--- src/rtl/fetch_stage_if.sv ---
// Instruction-memory read port and fetched-instruction handshake
// shared by the fetch stage, the instruction memory and decode.
interface fetch_stage_if;
  logic        imem_req;
  logic [31:0] imem_addr;
  logic        imem_rvalid;
  logic [31:0] imem_rdata;
  logic [31:0] ir;
  logic [31:0] ir_pc;
  logic        ir_valid;
  logic        ir_ready;

  modport master (
    output imem_req,
    output imem_addr,
    input  imem_rvalid,
    input  imem_rdata,
    output ir,
    output ir_pc,
    output ir_valid,
    input  ir_ready
  );

  modport slave (
    input  imem_req,
    input  imem_addr,
    output imem_rvalid,
    output imem_rdata,
    input  ir,
    input  ir_pc,
    input  ir_valid,
    output ir_ready
  );
endinterface

--- src/rtl/fetch_stage.sv ---
// TinyRisc-V fetch stage: owns the PC, issues one imem read
// at a time and hands the word to decode under valid/ready.
module fetch_stage #(
  parameter logic [31:0] RESET_PC     = 32'h0000_0000,
  parameter int          SEL_PC_WIDTH = 2,
  parameter logic [31:0] NOP_INSN     = 32'h0000_0013
) (
  input  logic                    clk,
  input  logic                    rst,
  input  logic                    c_fetch_stall,
  input  logic [SEL_PC_WIDTH-1:0] c_pc_sel,
  input  logic                    c_br_taken,
  input  logic [31:0]             c_next_pc,
  fetch_stage_if.master           bus
);

  typedef enum logic [1:0] {
    S_IDLE,
    S_WAIT,
    S_VALID
  } state_t;

  localparam logic [SEL_PC_WIDTH-1:0] SEL_JUMP   =
    SEL_PC_WIDTH'(1);
  localparam logic [SEL_PC_WIDTH-1:0] SEL_BRANCH =
    SEL_PC_WIDTH'(2);
  localparam logic [SEL_PC_WIDTH-1:0] SEL_HOLD   =
    SEL_PC_WIDTH'(3);

  state_t      r_state;
  logic [31:0] r_pc;
  logic        r_req;
  logic [31:0] r_addr;
  logic [31:0] r_ir;
  logic [31:0] r_ir_pc;
  logic        r_ir_valid;

  logic [31:0] w_pc_plus4;
  logic [31:0] w_target;
  logic [31:0] w_next_pc;

  // Targets are forced word-aligned; HOLD re-fetches the same PC
  always_comb begin
    w_pc_plus4 = r_pc + 32'd4;
    w_target   = c_next_pc & 32'hFFFF_FFFC;
    w_next_pc  = w_pc_plus4;
    unique case (1'b1)
      c_pc_sel == SEL_JUMP:
        w_next_pc = w_target;
      (c_pc_sel == SEL_BRANCH) && c_br_taken:
        w_next_pc = w_target;
      c_pc_sel == SEL_HOLD:
        w_next_pc = r_pc;
      default:
        w_next_pc = w_pc_plus4;
    endcase
  end

  always_ff @(posedge clk) begin
    if (!rst) begin
      r_state    <= S_IDLE;
      r_pc       <= RESET_PC;
      r_req      <= 1'b0;
      r_addr     <= RESET_PC;
      r_ir       <= NOP_INSN;
      r_ir_pc    <= RESET_PC;
      r_ir_valid <= 1'b0;
    end else begin
      r_req <= 1'b0;
      case (r_state)
        S_IDLE: begin
          if (!c_fetch_stall) begin
            r_req   <= 1'b1;
            r_addr  <= r_pc;
            r_state <= S_WAIT;
          end
        end
        S_WAIT: begin
          if (bus.imem_rvalid) begin
            r_ir       <= bus.imem_rdata;
            r_ir_pc    <= r_pc;
            r_ir_valid <= 1'b1;
            r_state    <= S_VALID;
          end
        end
        S_VALID: begin
          if (bus.ir_ready) begin
            r_ir_valid <= 1'b0;
            r_pc       <= w_next_pc;
            r_state    <= S_IDLE;
          end
        end
        default: r_state <= S_IDLE;
      endcase
    end
  end

  assign bus.imem_req  = r_req;
  assign bus.imem_addr = r_addr;
  assign bus.ir        = r_ir;
  assign bus.ir_pc     = r_ir_pc;
  assign bus.ir_valid  = r_ir_valid;

endmodule
--- src/flat_wrapper.sv ---
// flat-port wrapper written by rule: the top's interface ports become plain ports
module fetch_stage_flat 
#(
  parameter logic [31:0] RESET_PC     = 32'h0000_0000,
  parameter int          SEL_PC_WIDTH = 2,
  parameter logic [31:0] NOP_INSN     = 32'h0000_0013
)
  (clk, rst, c_fetch_stall, c_pc_sel, c_br_taken, c_next_pc, bus_imem_req, bus_imem_addr, bus_imem_rvalid, bus_imem_rdata, bus_ir, bus_ir_pc, bus_ir_valid, bus_ir_ready);
  fetch_stage_if bus_i ();
  input  logic clk;
  input  logic rst;
  input  logic c_fetch_stall;
  input  logic [SEL_PC_WIDTH-1:0] c_pc_sel;
  input  logic c_br_taken;
  input  logic [31:0] c_next_pc;
  output wire logic [$bits(bus_i.imem_req)-1:0] bus_imem_req;
  output wire logic [$bits(bus_i.imem_addr)-1:0] bus_imem_addr;
  input wire logic [$bits(bus_i.imem_rvalid)-1:0] bus_imem_rvalid;
  input wire logic [$bits(bus_i.imem_rdata)-1:0] bus_imem_rdata;
  output wire logic [$bits(bus_i.ir)-1:0] bus_ir;
  output wire logic [$bits(bus_i.ir_pc)-1:0] bus_ir_pc;
  output wire logic [$bits(bus_i.ir_valid)-1:0] bus_ir_valid;
  input wire logic [$bits(bus_i.ir_ready)-1:0] bus_ir_ready;
  assign bus_imem_req = bus_i.imem_req;
  assign bus_imem_addr = bus_i.imem_addr;
  assign bus_i.imem_rvalid = bus_imem_rvalid;
  assign bus_i.imem_rdata = bus_imem_rdata;
  assign bus_ir = bus_i.ir;
  assign bus_ir_pc = bus_i.ir_pc;
  assign bus_ir_valid = bus_i.ir_valid;
  assign bus_i.ir_ready = bus_ir_ready;
  fetch_stage #(.RESET_PC(RESET_PC), .SEL_PC_WIDTH(SEL_PC_WIDTH), .NOP_INSN(NOP_INSN)) u_core (.clk(clk), .rst(rst), .c_fetch_stall(c_fetch_stall), .c_pc_sel(c_pc_sel), .c_br_taken(c_br_taken), .c_next_pc(c_next_pc), .bus(bus_i));
endmodule
--- config.mk ---
export PLATFORM = asap7
export DESIGN_NAME = fetch_stage_flat
export DESIGN_NICKNAME = d
export VERILOG_FILES = /design/src/rtl/fetch_stage_if.sv /design/src/rtl/fetch_stage.sv /design/src/flat_wrapper.sv
export SDC_FILE = /design/constraint.sdc
export NUM_CORES = 1
export LEC_CHECK = 0
export ABC_AREA = 1
export BUFFER_PORTS_ARGS = -buffer_cell BUFx2_ASAP7_75t_R
export CAP_MARGIN = 10
export CORE_UTILIZATION = 50
export CORNER = BC
export DETAILED_ROUTE_END_ITERATION = 12
export PLACE_DENSITY_LB_ADDON = 0.08
export SYNTH_ARGS = -nofsm -noshare
export SYNTH_HDL_FRONTEND = slang
export SYNTH_SLANG_ARGS = --single-unit
--- constraint.sdc ---
# times in ps, capacitances in fF
create_clock -name clk -period 430 [get_ports clk]
set_input_delay 86 -clock clk [delete_from_list [all_inputs] [get_ports clk]]
set_output_delay 86 -clock clk [all_outputs]
set_load 0.5 [all_outputs]
# After elaboration in Yosys (flattened, before gate mapping)
# Index checks and enable logic that the tools add are counted.
[totals]
out_inout_bits = 98
inputBits = 72
ff_bits = 132
word_cells = 37
[classes]
n_mux = 9
n_bitwise = 2
n_eq_ne = 8
reduce_logical = 10
addsub = 1
[ops]
columns = ["cell", "count"]
rows = [
  ["32-bit one-hot mux with 2 select lines", 1],
  ["32-bit by 3-bit adder with 32-bit output (second input constant)", 1],
  ["3-bit AND reduction", 3],
  ["2-bit == test (second input constant)", 3],
  ["2-bit 2-to-1 mux", 3],
  ["2-bit inequality test (second input constant)", 3],
  ["2-bit one-hot mux with 3 select lines", 1],
  ["2-bit AND reduction", 3],
  ["2-bit by 1-bit == test with 1-bit output (second input constant)", 2],
  ["1-bit 2-to-1 mux", 3],
  ["2-bit zero test", 1],
  ["1-bit NOT", 2],
  ["1-bit one-hot mux with 2 select lines", 1],
  ["2-bit nonzero test", 1],
  ["2-bit OR reduction", 1],
  ["1-bit logical AND", 1],
]

# Logic depth before layout (Yosys ltp)
# Gate-level depths: netlist (run 1).
[logic_depth]
depth_word = 4
ltp_mapped = 9
depth_no_buf = 9

# Least setup slack after synthesis (run 1)
# No wires, ideal clock.
[synth_timing]
kind = "input to register"
from = "input port c_pc_sel[1]"
to = "register u_core.r_pc[12]"
n_path_buf = 1
slack_ps = 214.1
cell_stages = 8
arrival_time_ps = 200.7
required_ps = 414.8
setup_ps = 15.2
path_cell_list = "INVx1 OA21x2 NOR2x2 INVx1 BUFx3 AO21x1 AO21x1 AOI21x1"
[synth_between]
elab_chain_cells = 4
[synth_rtl]
columns = ["item", "line_no", "source"]
rows = [
  ["start, declared", "flat_wrapper.sv:13", "input logic [SEL_PC_WIDTH-1:0] c_pc_sel;"],
  ["2-bit == test", "fetch_stage.sv:50", "(c_pc_sel == SEL_BRANCH) && c_br_taken:"],
  ["1-bit logical AND", "fetch_stage.sv:50", ""],
  ["2-bit OR reduction (no line)", "n/a", ""],
  ["32-bit one-hot mux with 2 select lines", "fetch_stage.sv:47", "unique case (1'b1)"],
  ["end signal, assigned", "fetch_stage.sv:89", "r_pc <= w_next_pc;"],
  ["end, declared", "fetch_stage.sv:31", "logic [31:0] r_pc;"],
]
# Several ways; a longest one is shown, not always the timed one.
# A chain may end at the register's enable or synchronous reset.

# Worst setup path after layout (run 1)
[layout_timing]
from = "register u_core.r_state[0]"
to = "register u_core.r_pc[12]"
[layout_between]
elab_chain_cells = 2
[layout_rtl]
columns = ["item", "line_no", "source"]
rows = [
  ["start, declared", "fetch_stage.sv:30", "state_t r_state;"],
  ["start signal, assigned", "fetch_stage.sv:61", "r_state <= S_IDLE;"],
  ["start signal, assigned", "fetch_stage.sv:75", "r_state <= S_WAIT;"],
  ["start signal, assigned", "fetch_stage.sv:83", "r_state <= S_VALID;"],
  ["2-bit == test", "fetch_stage.sv:70", "case (r_state)"],
  ["3-bit AND reduction (no line)", "n/a", ""],
]
# Every way passes these cells.

==> summary.txt, run 1 <==
Run status
  • Status: complete, no violations

Floorplanning
  • Initial Util: between 50 and 60%
  • Num ports: 170
  • Die width: 15.64 um
  • DIE AREA: approximately 240 sq um
  • Die H: around 16 um
  • Core Region: 183.7 sq um
  • Site Rows: 50

Power
  • Power per standard cell area: between 10,000 and 15,000 nW/um^2
  • Comb pwr share: approximately an eighth
  • Leakage: between 0.07 and 0.08 uW
  • Switch Pwr: around 270 uW
  • Clk pwr share: 49.3%
  • Seq pwr share: between 30% and 40%
  • Sw Ratio: 21.48%
  • VDD IR max: around 3.7 mV
  • Internal power: 1001 uW

Placement
  • # port buffers: 163
  • Final Wtd Congestion: 0.5352
  • DP HPWL: 1518 um
  • Placed instance count: around 1,000

GRT
  • First-pass GRT wire length: roughly 3300 um
  • Largest net degree at the start of global routing: 70
  • Gr ovfl total: 0
  • Number of global-route vias before repair: 6,681
  • Total GRT Usage: 10.38%

Worst setup path
  • CP Max Fanout: 34
  • Crit. End Element: flip-flop
  • Most frequent CP cell: AO21x1
  • Critical path class: reg2reg
  • Worst Reg-to-Reg Cells: 7
  • Critical Path AT: 323 ps
  • Crit path max-delay cell type: NOR2x2
  • R2R setup slack: roughly 150 ps
  • Largest stage delay, worst path: between 50 and 60 ps
  • Startpoint Class: flip-flop
  • CP required: approximately 480 ps
  • Critical path, cell by cell: INVx1 > OR3x1 > NOR2x2 > INVx3 > AO21x1 > AO21x1 > AOI21x1

Final layout
  • Fillcell total: slightly above 1k
  • Most common cell after layout, fill and taps aside: OA21x2
  • Most frequent cells in the layout: OA21x2 (203), BUFx2 (164), INVx1 (150)
  • Fraction of layout cells with a size suffix above 1: roughly 48%
  • Area growth syn-to-layout: 20.07%
  • Post-layout net count: 985
  • Final cell count without fillers: between 1k and 1.5k
  • Ant. Diodes: 0

Clock network
  • Hold buffer count at cts: 0
  • CTS tree: built
  • Insertion delay of the later-clocked pin in the worst-skew pair: ~63 ps
  • Clock Pin Slew Worst Setup and Hold Paths: roughly 11 ps
  • CTS resizes: 0
  • CTS sink count: between 100 and 150
  • CTS root buf: BUFx4
  • Clock Path Buffers: 2
  • H-tree Lvls: 4
  • CTS Buf Count: 17
  • Post-CTS Setup Inserts: 0

Run
  • Max_cap viols: 0

Synthesis
  • Library cells used by synthesis: 29
  • Mapped Cells: 770
  • Total number of yosys warnings: 1
  • Mapped Area: about 93 sq um
  • Mean area per synthesized cell: ~0.12 sq um
  • Asr flop ratio synth: 0%
  • Main synth FF type: DFFHQNx1
  • Register area share after synthesis: ~40%
  • Post-synthesis register bit count: between 100 and 150

Timing
  • Count of final setup violators: 0
  • Slew Limit Headroom: between 40% and 50%
  • RSZ-0062 raised after global routing: false
  • Min cycle time layout: 276.5 ps
  • Hold Vio Cnt, Final: 0
  • Setup total negative slack: 0 ps
  • Tightest Pin Transition: around 160 ps
  • Slew Limit Fails: 0
  • Part of the cycle the worst path needs: between 60% and 70%
  • Fmax: around 3.6 GHz
  • Clk_skew: around 5.5 ps

Hold path
  • WHS Path Cells: 2
  • Worst min-delay path class: in2reg

Routing
  • Per-cell routed wire length: 2.021 um
  • WL M4: ~170 um
  • Vias: a little under 7k
  • Routed vias/inst: about 6.7
  • Number of remaining DRC errors: 0
  • M3 wire len: between 900 and 1000 um
  • M2 WL: between 800 and 900 um
  • DR pass1 iterations: 2
  • DRT Wirelength: slightly above 2000 um
  • First DRT Iteration DRCs: between 100 and 150
  • ANT nets after route: 0
==> cell type report <==
cell class	count	area [sq um]	area share, %
Timing Repair Buffer	169	12.47	11.16
Tap cell	100	2.916	2.611
Clock buffer	29	6.590	5.902
Clock inverter	2	0.1750	0.1567
Sequential cell	126	36.74	32.90
Multi-Input combinational cell	444	45.97	41.17
Tie cell	4	0.1750	0.1567
Inverter	151	6.634	5.941
==> logic make-up (layout without fill, tap and decap cells) <==
group                  Yosys count  count (layout)  share of synthesized area [%]
AND/OR/NAND/NOR                145             145                          15.17
other                            1               4                        0.04703
flip-flops                     126             126                          39.50
buffers and inverters          199             351                          11.02
AO/OA/AOI/OAI                  295             295                          33.56
XOR/XNOR                         4               4                         0.6898
==> critical path, delay by kind of cell (launching register included) <==
family | cells | cell delay, ps
flip-flops | 1 | 42
buffers and inverters | 2 | 64
AO/OA/AOI/OAI | 3 | 53
AND/OR/NAND/NOR | 2 | 90
==> per-stage QoR <==
stage	power [uW]	instance area [sq um]	util, %	hold WS [ps]	setup WS, ps
2_1_floorplan	612.6	93.14	-	43.95	214.1
3_3_place_gp	657.3	104.9	57.10	44.63	105.1
3_5_place_dp	658.8	104.9	57.10	45.47	104.1
4_1_cts	1277	111.7	60.79	37.40	159.0
5_1_grt	1301	111.7	60.79	32.95	139.4
6_report	1274	111.7	60.79	36.95	153.5
==> synthesized netlist by cell type (4+ instances only) <==
cell      instances  area share, %
DFFHQNx1        126             40
OA21x2          203             22
NOR2x2            8            1.3
NAND2x2           6           0.94
BUFx3             5           0.47
NAND2x1          49            4.6
BUFx2            42            3.3
OAI21x1          27            3.4
NOR2x1           47            4.4
AND2x2           17            1.6
AOI21x1          32            4.0
INVx1           150            7.1
AND3x1            7           0.66
AO21x1           21            2.0
XOR2x2            4           0.69
==> final timing paths <==
check	startpoint	to
hold / removal	bus_imem_rdata[26]	u_core.bus.ir[26]
setup / recovery	u_core.r_state[0]	u_core.r_pc[12]
setup reg to reg	u_core.r_state[0]	u_core.r_pc[12]
hold reg to reg	u_core.bus.ir[0]	u_core.bus.ir[0]
==> routing by layer <==
layer	vias to the layer above	part of all wire (%)	track usage [%]
M7	-	0	0
M6	0	0	0
M5	0	3.8	3.147
M4	92	8.2	3.075
M3	334	47	20.79
M2	3707	41	23.57
M1	2728	-	-
==> registers in the layout, indices dropped and copies added, names as in the netlist <==
name and count:
u_core.bus.ir 32, u_core.bus.imem_req 1, u_core.r_pc 30, u_core.bus.ir_valid 1, u_core.r_state 2, u_core.bus.ir_pc 30
u_core.bus.imem_addr 30
==> power by group through the flow <==
stage | logic (uW) | registers, uW | clock network (uW)
finish | 160 | 486 | 629
global route | 168 | 487 | 646
CTS | 161 | 486 | 631
detailed placement | 160 | 499 | 0
global placement | 159 | 499 | 0
floorplan | 114 | 498 | 0
(Power assumes the default switching activity.)
==> run 2: changes to the inputs <==
--- a/config.mk
+++ b/config.mk
@@ -5,10 +5,10 @@
 export SDC_FILE = /design/constraint.sdc
 export NUM_CORES = 1
 export LEC_CHECK = 0
-export ABC_AREA = 1
+export ABC_AREA = 0
 export BUFFER_PORTS_ARGS = -buffer_cell BUFx2_ASAP7_75t_R
 export CAP_MARGIN = 10
-export CORE_UTILIZATION = 50
+export CORE_UTILIZATION = 49
 export CORNER = BC
 export DETAILED_ROUTE_END_ITERATION = 12
 export PLACE_DENSITY_LB_ADDON = 0.08
==> constraint.sdc (replaced) <==
# times in ps, capacitances in fF
create_clock -name clk -period 250 [get_ports clk]
set_input_delay 50 -clock clk [delete_from_list [all_inputs] [get_ports clk]]
set_output_delay 50 -clock clk [all_outputs]
set_load 0.5 [all_outputs]
==> run 2 against run 1 <==
Non-clock buffer count increased by 34; critical path depth decreased by 2; sequential share of layout area increased by 1.3 points; utilization increased by 0.14 points; cell count decreased by 4.6%; routed wire length increased by 2.0%; total power increased by 69%; setup slack got worse by 120 ps.
==> summary.txt, run 2 <==
Synthesis
  • Library cells used by synthesis: 33 (+14%)
  • Synth top area share: 41.87% (+2.4 points)
  • Synth area leader: DFFHQNx1
  • Most frequent cell after synthesis: INVx1
  • Post-synth top cells: INVx1 (129), DFFHQNx1 (126), OA211x2 (109)
  • Main synth FF type: DFFHQNx1
  • Total number of yosys warnings: 1 (unchanged)
  • Mapped Area: 87.74 sq um (-5.7%)
  • Register area share after synthesis: 41.87% (+2.4 points)
  • Mean area per synthesized cell: 0.1236 sq um (+2.3%)
  • Asr flop ratio synth: 0% (unchanged)
  • Post-synthesis register bit count: 126 (unchanged)
  • Mapped Cells: 710 (-7.8%)
  • Largest cells by area after synthesis: DFFHQNx1 (42%), OA211x2 (14%), AO21x1 (8.6%), INVx1 (6.4%), BUFx2 (5.1%)

Placement
  • # port buffers: 163 (unchanged)
  • Final Wtd Congestion: 0.5714 (+6.8%)
  • DP HPWL: 1542 um (+1.6%)

Power
  • Clk pwr share: 47.3% (-2.0 points)
  • Seq pwr share: 39.1% (+1.0 points)
  • VDD IR max: 6.838 mV (+82%)
  • Switch Pwr: 497.5 uW (+82%)
  • Internal power: 1654 uW (+65%)
  • Power per standard cell area: 20,010 nW/um^2 (+75%)
  • Comb pwr share: 13.6% (+1.1 points)
  • Leakage: 0.07219 uW (-0.82%)
  • Sw Ratio: 23.12% (+1.6 points)

Final layout
  • Fillcell total: 972 (-5.2%)
  • Fraction of layout cells with a size suffix above 1: 45.23% (-2.8 points)
  • Max reg flops: 32 (unchanged)
  • Multi-input logic area: 40.15 sq um (-13%)
  • Post-layout net count: 939 (-4.7%)
  • Area growth syn-to-layout: 22.53%
  • Reg area: 36.76 sq um (about the same)
  • Ant. Diodes: 0 (unchanged)
  • Most common cell after layout, fill and taps aside: BUFx2
  • Most frequent cells in the layout: BUFx2 (163), INVx1 (129), DFFHQNx1 (125)

Timing
  • Tightest Pin Transition: 89.61 ps (-74.86 ps)
  • Clk_skew: 4.052 ps (-1.432 ps)
  • RSZ-0062 raised after global routing: false
  • Setup total negative slack: 0 ps (unchanged)
  • Fmax: 4.518 GHz (+25%)
  • Slew Limit Fails: 0 (unchanged)
  • Part of the cycle the worst path needs: 88.54% (+24 points)
  • Hold Vio Cnt, Final: 0 (unchanged)
  • Count of final setup violators: 0 (unchanged)
  • Slew Limit Headroom: 72.00% (+23 points)
  • Min cycle time layout: 221.3 ps (-55.12 ps)
  • Hold slack: 7.710 ps (-29.24 ps)

Worst setup path
  • CP Buf/Inv Count: 0 (-2)
  • Top delay family on crit path: simple AND/OR/NAND/NOR gates
  • Most frequent CP cell: OR5x1
  • RR Startpoint: u_core.r_pc[22]
  • CP required: 308 ps (-168 ps)
  • Critical path, cell by cell: OR2x2 > OR5x1 > OR5x1 > OR4x1 > OA211x2
  • Crit path max-delay cell type: DFFHQNx1
  • Critical path class: reg2reg
  • Startpoint Class: flip-flop
  • Beginning of the critical path: u_core.r_pc[22]
  • Critical Path AT: 279 ps (-43 ps)
  • Largest stage delay, worst path: 54 ps (-4 ps)
  • CP Max Fanout: 7 (-79%)
  • Crit. End Element: flip-flop

GRT
  • Number of global-route vias before repair: 6,616 (-0.97%)
  • Gr ovfl total: 0 (unchanged)
  • Total GRT Usage: 10.93% (+0.55 points)
  • Largest net degree at the start of global routing: 45 (-36%)
  • First-pass GRT wire length: 3249 um (-0.64%)

Run status
  • Status: complete, no violations

Clock network
  • CTS tree: built
  • Post-CTS Setup Inserts: 0 (unchanged)
  • Insertion delay of the later-clocked pin in the worst-skew pair: 62 ps (about the same)
  • CTS root buf: BUFx4
  • Clock Path Buffers: 2 (unchanged)
  • CTS Buf Count: 17 (unchanged)
  • CTS resizes: 0 (unchanged)
  • Hold buffer count at cts: 0 (unchanged)
  • H-tree Lvls: 4 (unchanged)
  • Clock Pin Slew Worst Setup and Hold Paths: 12 ps (about the same)
  • CTS sink count: 126 (unchanged)

Floorplanning
  • Initial Util: 49.72% (-0.90 points)
  • Die H: 15.38 um (-1.6%)
  • Site Rows: 49 (-2.0%)
  • Die width: 15.38 um (-1.6%)
  • DIE AREA: 236.6 sq um (-3.3%)
  • Num ports: 170 (unchanged)
  • Core Region: 176.5 sq um (-3.9%)

Routing
  • M2 WL: 830 um (-2.8%)
  • DR pass1 iterations: 4 (+2)
  • First DRT Iteration DRCs: 236 (+130%)
  • DRT Wirelength: 2114 um (+2.0%)
  • Per-cell routed wire length: 2.162 um (+6.9%)
  • ANT nets after route: 0 (unchanged)
  • WL M4: 246 um (+45%)
  • Routed vias/inst: 7.207 (+7.7%)
  • Number of remaining DRC errors: 0 (unchanged)
  • Vias: 7,048 (+2.7%)
  • M3 wire len: 937 um (-3.1%)

Hold path
  • Worst min-delay path class: in2reg
  • Hold Crit Start: c_fetch_stall

Run
  • Max_cap viols: 0 (unchanged)
run 2: cell families after synthesis:
family / Yosys count / share of synthesized area, %
AO/OA/AOI/OAI: 245 / 30.62
AND/OR/NAND/NOR: 141 / 15.05
other: 1 / 0.04985
flip-flops: 126 / 41.87
buffers and inverters: 197 / 12.40
run 2: final cells by class:
type	count	share of cell area, %
clock inverter	8	0.6238
clock buffer	24	5.302
sequential	126	34.19
tie	4	0.1627
multi-input combinational	386	37.35
tap	98	2.658
timing repair buffer	203	14.47
inverter	129	5.248
run 2: final timing paths:
| check | to | slack, ps | depth (start not counted) |
|---|---|---|---|
| max | u_core.r_pc[27] | 29 | 5 |
| min | u_core.r_state[0] | 8 | 3 |
| max reg2reg | u_core.r_pc[27] | 29 | 5 |
| min reg2reg | u_core.bus.imem_addr[10] | 52 | 2 |
run 2: routing by layer:
layer / up-vias / part of all wire [%] / GRT usage [%]
M2: 3693 / 39 / 26.39
M3: 503 / 44 / 19.83
M5: 0 / 4.7 / 3.897
M1: 2742 / - / -
M4: 110 / 12 / 3.544
M6: 0 / 0 / 0
M7: - / 0 / 0
run 2: metrics by stage:
step	utilization (%)	total power (uW)	setup WS, ps	cells	instance area (sq um)
CTS	60.93	2160	30.52	978	107.5
floorplan	-	1067	19.87	713	87.87
detailed placement	57.32	1156	28.22	946	101.1
finish	60.93	2152	28.66	978	107.5
global route	60.93	2198	24.75	978	107.5
global placement	57.32	1153	28.40	946	101.1
run 2: power groups by stage:
| stage | clock, uW | combinational (uW) | sequential [uW] |
|---|---|---|---|
| after floorplan | 0 | 204 | 862 |
| after detailed placement | 0 | 292 | 864 |
| final | 1020 | 292 | 841 |
| after global placement | 0 | 290 | 864 |
| after CTS | 1020 | 294 | 842 |
| after global routing | 1050 | 308 | 843 |
run 2: tightest hold or removal path: cells and delay by family:
| family | cells | cell delay (ps) |
|---|---|---|
| simple gates | 2 | 18 |
| buf+inv | 1 | 11 |
==> run 3: changes to the inputs <==
==> constraint.sdc (replaced) <==
# times in ps, capacitances in fF
create_clock -name clk -period 250 [get_ports clk]
set_input_delay 25 -clock clk [delete_from_list [all_inputs] [get_ports clk]]
set_output_delay 25 -clock clk [all_outputs]
set_load 0.5 [all_outputs]
==> run 3 against run 2 <==
Sequential share of layout area decreased by 1.7 points; setup slack worse by 0.44 ps; total power is 3.1% lower; critical path depth did not move; via count grew 4.8%; critical endpoint is now u_core.r_pc[31].
==> summary.txt, run 3 (synthesized netlist as in run 2, its figures left out) <==
Run status
  • Status: complete, no violations

Final layout
  • Design area: 113.1 sq um (+5.2%)
  • Final Util: 64.12% (+3.2 points)
  • Most frequent cells in the layout: BUFx2 (254), INVx1 (129), DFFHQNx1 (125)
  • Fraction of layout cells with a size suffix above 1: 50.00% (+4.8 points)
  • Area growth syn-to-layout: 28.95%
  • Post-layout net count: 1,025 (+9.2%)
  • Most common cell after layout, fill and taps aside: BUFx2
  • Multi-input logic area: 40.15 sq um (unchanged)
  • Max reg flops: 32 (unchanged)
  • Fillcell total: 940 (-3.3%)
  • Ant. Diodes: 0 (unchanged)
  • Reg area: 36.76 sq um (unchanged)

Clock network
  • Clock Pin Slew Worst Setup and Hold Paths: 11 ps (about the same)
  • Clock Path Buffers: 2 (unchanged)
  • Hold buffer count at cts: 86 (+86)
  • Post-CTS Setup Inserts: 0 (unchanged)
  • CTS tree: built
  • Insertion delay of the later-clocked pin in the worst-skew pair: 61 ps (about the same)
  • H-tree Lvls: 4 (unchanged)
  • CTS Buf Count: 17 (unchanged)
  • CTS sink count: 126 (unchanged)
  • CTS resizes: 0 (unchanged)
  • CTS root buf: BUFx4

Timing
  • Tightest Pin Transition: 109.0 ps (+19.44 ps)
  • Slew Limit Fails: 0 (unchanged)
  • Slew Limit Headroom: 65.92% (-6.1 points)
  • Clk_skew: 3.457 ps (-0.5942 ps)
  • Hold Vio Cnt, Final: 0 (unchanged)
  • Min cycle time layout: 221.8 ps (+0.4424 ps)
  • Count of final setup violators: 0 (unchanged)
  • RSZ-0062 raised after global routing: false
  • Setup total negative slack: 0 ps (unchanged)
  • Fmax: 4.509 GHz (-0.20%)
  • Part of the cycle the worst path needs: 88.71% (+0.18 points)

Routing
  • Vias: 7,387 (+4.8%)
  • DRT Wirelength: 2157 um (+2.0%)
  • First DRT Iteration DRCs: 230 (-2.5%)
  • DR pass1 iterations: 4 (unchanged)
  • M2 WL: 842 um (+1.4%)
  • WL M4: 258 um (+4.9%)
  • M3 wire len: 981 um (+4.7%)
  • Top Layer Used: M5
  • Number of remaining DRC errors: 0 (unchanged)
  • ANT nets after route: 0 (unchanged)
  • Per-cell routed wire length: 2.031 um (-6.0%)
  • Routed vias/inst: 6.956 (-3.5%)

GRT
  • Number of global-route vias before repair: 7,029 (+6.2%)
  • Total GRT Usage: 11.09% (+0.17 points)
  • Gr ovfl total: 0 (unchanged)
  • Largest net degree at the start of global routing: 60 (+33%)
  • First-pass GRT wire length: 3352 um (+3.2%)

Worst setup path
  • CP required: 306 ps (-2 ps)
  • R2R setup slack: 28 ps (about the same)
  • Crit. End Element: flip-flop
  • CP Max Fanout: 5 (-2)
  • Critical Path AT: 278 ps (about the same)
  • Critical path class: reg2reg
  • Startpoint Class: flip-flop

Placement
  • DP HPWL: 1521 um (-1.4%)
  • # port buffers: 163 (unchanged)
  • Placed Instance Area: 101.0 sq um (-0.14%)
  • Final Wtd Congestion: 0.5547 (-2.9%)

Floorplanning
  • Initial Util: 49.72% (unchanged)
  • Die width: 15.38 um (unchanged)
  • Core Region: 176.5 sq um (unchanged)
  • Site Rows: 49 (unchanged)
  • DIE AREA: 236.6 sq um (unchanged)
  • Die H: 15.38 um (unchanged)
  • Num ports: 170 (unchanged)

Hold path
  • Worst min-delay path class: in2reg

Power
  • Power per standard cell area: 18,430 nW/um^2 (-7.9%)
  • Leakage: 0.07521 uW (+4.2%)
  • VDD IR max: 5.879 mV (-14%)

Run
  • Max_cap viols: 0 (unchanged)
-- run 3: final cells by class --
class                   instances  share of cell area, %
tie cells                       4                 0.1546
clock inverters                 1                0.06443
clock buffers                  29                  4.936
flip-flops and latches        126                  32.49
inverters                     129                  4.987
well taps                      98                  2.526
repair buffers                289                  19.36
multi-input cells             386                  35.49
-- run 3: through the flow --
stage	setup WS, ps	power, uW	hold WS, ps	cells
6_report	28.21	2085	2.678	1062
5_1_grt	25.15	2135	0.8256	1062
4_1_cts	29.97	2090	0.3137	1059
3_5_place_dp	26.61	1156	44.71	943
3_3_place_gp	27.92	1153	44.32	943
2_1_floorplan	19.87	1067	30.95	713
-- run 3: critical path, stage by stage (launching register included) --
cell	delay (ps)
DFFHQNx1	48
OR4x2	40
OR3x2	30
OR4x2	38
OR5x1	33
OA211x2	26
-- run 3: final timing paths --
| path | startpoint | endpoint | cells after the start |
|---|---|---|---|
| max reg2reg | u_core.r_pc[9] | u_core.r_pc[31] | 5 |
| max | u_core.r_pc[9] | u_core.r_pc[31] | 5 |
| min | c_next_pc[3] | u_core.r_pc[3] | 4 |
| min reg2reg | u_core.bus.imem_addr[10] | u_core.bus.imem_addr[10] | 2 |
-- run 3: per-layer routing --
| layer | track usage, % | vias to the layer above |
|---|---|---|
| M1 | - | 2912 |
| M2 | 26.04 | 3887 |
| M3 | 21.34 | 488 |
| M4 | 3.902 | 100 |
| M5 | 2.905 | 0 |
| M6 | 0 | 0 |
| M7 | 0 | - |
-- run 3: where the power goes --
part | leakage, uW | internal (uW) | switching [uW]
clock | 0.00529 | 614 | 305
sequential | 0.0205 | 827 | 15.5
combinational | 0.0494 | 180 | 143
